## config.mk

```make
export PLATFORM = ihp-sg13g2
export DESIGN_NAME = iob_gpio_in_filter
export DESIGN_NICKNAME = d
export VERILOG_FILES = /design/src/rtl/iob_gpio_in_filter.sv
export SDC_FILE = /design/constraint.sdc
export NUM_CORES = 2
export LEC_CHECK = 0
export ABC_AREA = 0
export BUFFER_PORTS_ARGS = -buffer_cell sg13g2_buf_2
export CAP_MARGIN = 30
export CORE_MARGIN = 24
export CORE_UTILIZATION = 50
export DETAILED_ROUTE_END_ITERATION = 16
export PLACE_DENSITY = 0.76
export SYNTH_ARGS = -nofsm -noshare
export SYNTH_HDL_FRONTEND = slang
export SYNTH_SLANG_ARGS = --single-unit
```

## constraint.sdc

```tcl
create_clock -name clk -period 3.3 [get_ports clk]
set_input_delay 0.33 -clock clk [delete_from_list [all_inputs] [get_ports clk]]
set_output_delay 0.33 -clock clk [all_outputs]
set_load 0.03 [all_outputs]
```

## src/rtl/iob_gpio_in_filter.sv

```systemverilog
// iob_gpio_in_filter: per-bit pad input conditioning for iob_gpio.
// Each bit goes through a synchroniser and then a programmable-stability
// debouncer. The debounced level feeds edge detection, which drives a sticky,
// maskable interrupt-pending vector.
module iob_gpio_in_filter #(
  parameter int GPIO_W      = 32,
  parameter int DEB_W       = 16,
  parameter int SYNC_STAGES = 2
) (
  input  logic              clk,
  input  logic              arst_n,
  input  logic [DEB_W-1:0]  cfg_deb_limit,
  input  logic [GPIO_W-1:0] pad_in,
  output logic [GPIO_W-1:0] gpio_clean,
  output logic [GPIO_W-1:0] rise_pulse,
  output logic [GPIO_W-1:0] fall_pulse,
  input  logic [GPIO_W-1:0] rise_en,
  input  logic [GPIO_W-1:0] fall_en,
  input  logic [GPIO_W-1:0] irq_clr,
  output logic [GPIO_W-1:0] irq_pending,
  output logic              irq
);

  localparam logic [DEB_W-1:0] DEB_ONE = DEB_W'(1);

  // sync_reg[0] samples the pads; the last stage is the synchronised level.
  logic [SYNC_STAGES-1:0][GPIO_W-1:0] sync_reg;
  logic [GPIO_W-1:0]                  sync_lvl;
  logic [GPIO_W-1:0]                  clean_q_reg;
  logic [GPIO_W-1:0]                  pending_reg;
  logic [GPIO_W-1:0]                  pending_next;

  // Plain flop chain with no logic between stages, so metastability can settle.
  always_ff @(posedge clk or negedge arst_n) begin
    if (!arst_n) begin
      sync_reg <= '0;
    end else begin
      sync_reg <= {sync_reg[SYNC_STAGES-2:0], pad_in};
    end
  end

  assign sync_lvl = sync_reg[SYNC_STAGES-1];

  // Each bit has its own debouncer. Bits share no state with each other.
  generate
    for (genvar gi = 0; gi < GPIO_W; gi++) begin : g_deb
      logic [DEB_W-1:0] cnt_reg;
      logic [DEB_W-1:0] cnt_next;
      logic             clean_reg;
      logic             clean_next;
      logic             at_limit;

      // A limit of 0 accepts on the first differing cycle, just like a limit of 1.
      // The >= compare lets a lowered limit take effect at once, even mid-count.
      assign at_limit = (cfg_deb_limit == '0) ||
                        (cnt_reg >= (cfg_deb_limit - DEB_ONE));

      // Counter: clear on agreement, accept the new level at the limit, else count.
      // The counter stops below the limit, so it cannot wrap.
      always_comb begin
        cnt_next   = cnt_reg;
        clean_next = clean_reg;
        if (sync_lvl[gi] == clean_reg) begin
          cnt_next = '0;
        end else if (at_limit) begin
          clean_next = sync_lvl[gi];
          cnt_next   = '0;
        end else begin
          cnt_next = cnt_reg + DEB_ONE;
        end
      end

      // Debounce state register.
      always_ff @(posedge clk or negedge arst_n) begin
        if (!arst_n) begin
          cnt_reg   <= '0;
          clean_reg <= 1'b0;
        end else begin
          cnt_reg   <= cnt_next;
          clean_reg <= clean_next;
        end
      end

      assign gpio_clean[gi] = clean_reg;
    end
  endgenerate

  // Debounced level delayed by one cycle, used for edge detection.
  always_ff @(posedge clk or negedge arst_n) begin
    if (!arst_n) begin
      clean_q_reg <= '0;
    end else begin
      clean_q_reg <= gpio_clean;
    end
  end

  assign rise_pulse = gpio_clean & ~clean_q_reg;
  assign fall_pulse = ~gpio_clean & clean_q_reg;

  // A new enabled edge wins over a clear in the same cycle.
  // Clearing an enable does not drop a flag that is already pending.
  always_comb begin
    pending_next = (pending_reg & ~irq_clr)
                 | (rise_pulse & rise_en)
                 | (fall_pulse & fall_en);
  end

  // Sticky pending flags.
  always_ff @(posedge clk or negedge arst_n) begin
    if (!arst_n) begin
      pending_reg <= '0;
    end else begin
      pending_reg <= pending_next;
    end
  end

  assign irq_pending = pending_reg;
  assign irq         = |pending_reg;

endmodule

```

# Word-level counts from Yosys, hierarchy flattened
# Index checks and enable logic that the tools add are counted.
# op_classes
bitwise_logic,42
reduce_logical,66
addsub,33
eq_ne,32
n_mux,64
magnitude_cmp,32
# op_table
op,n
16-bit two-way mux,64
16-bit by 1-bit adder with 16-bit output (second input constant),32
16-bit >= comparator,32
32-bit AND,5
32-bit inverter,3
32-bit bitwise OR,2
2-bit AND reduction,32
1-bit equality test,32
1-bit logical OR,32
1-bit inverter,32
32-bit OR reduction,1
16-bit zero test,1
16-bit by 1-bit subtractor with 16-bit output (second input constant),1
# word_totals
register_bits,672
out_inout_bits,129
elab_cells,337

# Logic depth before layout (Yosys ltp)
# depth
depth_word,5
mapped_depth,17
depth_no_buf,9

# Worst setup path before layout
# Ideal clock, no wire load.
# synth_timing
path_kind,input-to-reg
start,input port cfg_deb_limit[2]
end,register g_deb[23].cnt_reg[6]
arrival_time_ps,2030
setup_time_ps,117
setup_slack_ps,1152
stages,15
path_cell_list,buf_8 > or4_1 > buf_4 > nor4_2 > buf_4 > mux2_1 > buf_8 > a221oi_1 > nand4_1 > a21o_1 > nand4_1 > a221oi_1 > buf_4 > buf_8 > and3_1
# synth_between
elab_chain_len,5
word_cells_on_any_way,6
cone_classes,1 x add/sub; 1 x order compare; 2 x mux; 2 x reduce/logical
# synth_rtl
item,line_no,text
start: declaration,12,"input logic [DEB_W-1:0] cfg_deb_limit,"
16-bit by 1-bit subtractor with 16-bit output,56,(cnt_reg >= (cfg_deb_limit - DEB_ONE));
16-bit >= comparator,56,
1-bit logical OR (*),55,assign at_limit = (cfg_deb_limit == '0) ||
16-bit two-way mux (*),65,end else if (at_limit) begin
16-bit two-way mux (*),63,if (sync_lvl[gi] == clean_reg) begin
net g_deb[23].cnt_next[6],48,logic [DEB_W-1:0] cnt_next;
end signal: assignment,79,cnt_reg <= cnt_next;
end: declaration,47,logic [DEB_W-1:0] cnt_reg;
# The timed path passes the listed nets; every way through them passes the cells marked *.
# A chain may end at the register's enable or synchronous reset.

# Worst setup path after layout
# layout_timing
start,input port cfg_deb_limit[6]
end,register g_deb[18].cnt_reg[2]
# layout_between
elab_chain_len,5
word_cells_on_any_way,6
cone_classes,1 x add/sub; 1 x order compare; 2 x mux; 2 x reduce/logical
# layout_rtl
item,line_no
16-bit by 1-bit subtractor with 16-bit output,56
16-bit >= comparator,56
1-bit logical OR (*),55
16-bit two-way mux (*),65
16-bit two-way mux (*),63
net g_deb[18].cnt_next[2],48
end signal: assignment,79
end: declaration,47
# Marks and branches as above.

==> impl_results.md <==
- Rows: 108
- Area share of and/or/nand/nor cells after synthesis: 22.5%
- Fin. max-slew vios: 0
- Largest family of logic cells by synthesized area: simple AND/OR/NAND/NOR gates
- Max reg flops: 512
- Commonest non-fill, non-tap cells in the layout: 697 x nor2_1, 672 x dfrbpq_1, 545 x buf_1
- WS Path Type: in2reg
- Reg clk slew, reported paths: 0.03 ns
- Buffers on Ports: 274
- Mapped Cells: 5,990
- DR WL/cell: 32.8 um
- Sequential share of power: 56.1%
- Slew at the pin closest to its max-slew limit: 0.604 ns
- GRT overflow: 0
- Worst Skew: 0.0140 ns
- Largest net degree at the start of global routing: 17
- Crit path DAT: 3.20 ns
- Share of layout cells above drive strength 1: 8.11%
- Register bit total from synthesis: 672
- Final hold vios: 0
- Die ar.: 212,000 um2
- Vias/cell: 7.07
- WL final: 200,000 um
- Max-cap violations: 0
- Clock Latency Late Sink: 0.36 ns
- Core Footprint: 168,000 um2
- Avg Inst Size Synth: 14.2 um2
- WL Metal2: 88,300 um
- 1st-pass router iterations: 5
- Yosys cell types: 35
- Die Y: 460 um
- Compound-Gate Fraction of Synth Area: 16.0%
- Max H-tree Level: 4
- Failing checks: fanout limit
- Slew margin rel.: 75.9%
- Remaining DRCs: 0
- CP max FO: 8
- Setup ws final: 0.328 ns
- Iteration-0 DRC Markers: 3,722
- Number of global-route vias before repair: 41,500
- Leak: 5460 nW
- Status: complete, but fails checks
- Metal3 wire length: 93,900 um
- RePlAce Congestion: 0.564
- Synth-to-layout area growth: 4.81%
- Final HPWL DP: 160,000 um
- TAP cells: 0
- # setup viols final: 0
- Clock period minus worst slack: 2.97 ns
- Worst path required time: 3.52 ns
- DP Worst Slack: 0.0467 ns
- Deepest clock path buffer count: 3
- Fin Hold WS: 0.117 ns
- Switching Fraction: 17.8%
- Clock root cell: buf_16
- RSZ-0062 raised after global routing: no
- Initial antenna violation count: 1
- Fmax: 337 MHz
- CTS tree: built
- Crit path launch type: input port
- Max-fanout violation count: 1
- Area of the multi-input gates: 41,500 um2
- Mux cell area share after synthesis: 0.855%
- Commonest non-fill, non-tap cell in the layout: nor2_1
- Gates resized, CTS repair: 0
- Reported net switching power: 0.00361 W
- YS warnings: 1
- Via count: 43,200
- Remaining antenna violation count: 0
- Filler cells: 9,241
- Period utilization: 90.1%
- Syn nets: 6,136
- DR WL Metal4: 17,700 um
- Critical Path End Type: flop
- Xor and xnor fraction of the mapped netlist area: 9.46%
- Sinks on Clock Net: 672
- Num CTS Buffers: 101
- Reg area: 32,900 um2
- # nets final: 6,242
- Internal power: 0.0167 W
- Post-Syn Area: 84,900 um2
- Initial core utilization: 50.5%
- Antenna cells: 0
- Combinational fraction of design power: 6.9%
- Die W: 460 um
- First-pass GRT wire length: 298,000 um
- Clock share of power: 37.0%
- # IOs: 275
- Setup TNS: 0 ns
- PwrDens: 228 nW/um2
- Seq/Total Area, Yosys: 38.8%
- VDD IR-drop max: 0.00535 V
- Total track usage: 11.9%
- Worst Hold Class: in2reg
-- power by group through the flow --
stage | Clock, W | Combinational, W | Sequential, W
2_1_floorplan | 0 | 0.000987 | 0.0114
3_3_place_gp | 0 | 0.00131 | 0.0115
3_5_place_dp | 0 | 0.00135 | 0.0115
4_1_cts | 0.00752 | 0.00138 | 0.0114
5_1_grt | 0.00783 | 0.00152 | 0.0114
6_report | 0.00752 | 0.00140 | 0.0114
-- layer usage --
metal / share of wire (%) / global-route usage (%) / vias to the layer above
Metal5: 0.28 / 0 / -
Metal4: 8.8 / 0.963 / 71
Metal3: 47 / 20.1 / 2294
Metal2: 44 / 27.1 / 20100
Metal1: - / - / 20700
-- worst max-delay path, stage by stage --
cell	delay, ns
buf_2	0.14
or4_1	0.37
nor3_2	0.26
buf_1	0.19
buf_1	0.16
buf_1	0.23
a21oi_1	0.11
a21o_1	0.12
a221oi_1	0.25
nand4_1	0.27
nand3b_1	0.15
a21o_1	0.28
buf_1	0.24
nor2_1	0.08
-- logic make-up (layout without fill, tap and decap cells) --
logic type,after synthesis,count (layout)
simple gates,2193,2193
compound gates,1315,1315
buf+inv,1217,1333
flops,672,672
xor+xnor,553,553
mux,40,40
-- path summary, 6_finish.rpt --
kind                                     start              endpoint  slack, ns  cells past startpoint
min reg2reg                       sync_reg[23]          sync_lvl[23]       0.19                      0
max reg2reg                g_deb[7].cnt_reg[0]   g_deb[7].cnt_reg[5]       1.10                     10
min in group asynchronous               arst_n  g_deb[8].cnt_reg[12]       0.39                      2
min                                irq_clr[27]       irq_pending[27]       0.12                      2
max in group asynchronous               arst_n  g_deb[13].cnt_reg[5]       1.91                      5
max                           cfg_deb_limit[6]  g_deb[18].cnt_reg[2]       0.33                     14
-- synth_stat cells --
library cell	instances	area share [%]
a21o_1	83	1.2
a21oi_1	342	3.7
a221oi_1	180	3.1
a22oi_1	208	2.7
and2_1	93	0.99
and3_1	75	1.1
and4_1	34	0.58
buf_1	570	4.9
buf_16	2	0.11
buf_2	189	2.0
buf_4	112	1.9
buf_8	59	1.6
dfrbpq_1	672	39
inv_1	283	1.8
inv_2	2	0.017
mux2_1	40	0.86
nand2_1	361	3.1
nand2_2	4	0.051
nand2b_1	130	1.4
nand3_1	231	2.5
nand3b_1	21	0.31
nand4_1	101	1.3
nor2_1	697	6.0
nor2_2	2	0.026
nor2b_1	150	1.6
nor3_1	152	1.6
nor3_2	7	0.13
nor4_1	58	0.74
nor4_2	9	0.23
o21ai_1	502	5.4
or2_1	35	0.37
or3_1	22	0.33
or4_1	11	0.19
xnor2_1	386	6.6
xor2_1	167	2.9
-- stage by stage --
step,cell area [um2],utilization (%),std cells,total power (W)
2_1_floorplan,84900,-,5990,0.0124
4_1_cts,88900,52.9,6104,0.0203
3_5_place_dp,83300,49.6,5961,0.0128
5_1_grt,89000,52.9,6106,0.0208
6_report,89000,52.9,6106,0.0203
3_3_place_gp,83300,49.6,5961,0.0128
-- timing repair --
item,4_1_cts,5_1_grt
setup buffers,0,0
hold endpoints to repair,30,2
hold buffers,30,2
-- layout make-up --
| cell class | instances | share of cell area (%) |
|---|---|---|
| Clock buffer | 113 | 5.76 |
| Inverter | 285 | 1.75 |
| Multi-Input combinational cell | 4101 | 46.6 |
| Sequential cell | 672 | 37.0 |
| Timing Repair Buffer | 935 | 8.90 |
No activity file was read; power rests on OpenSTA's default activity.
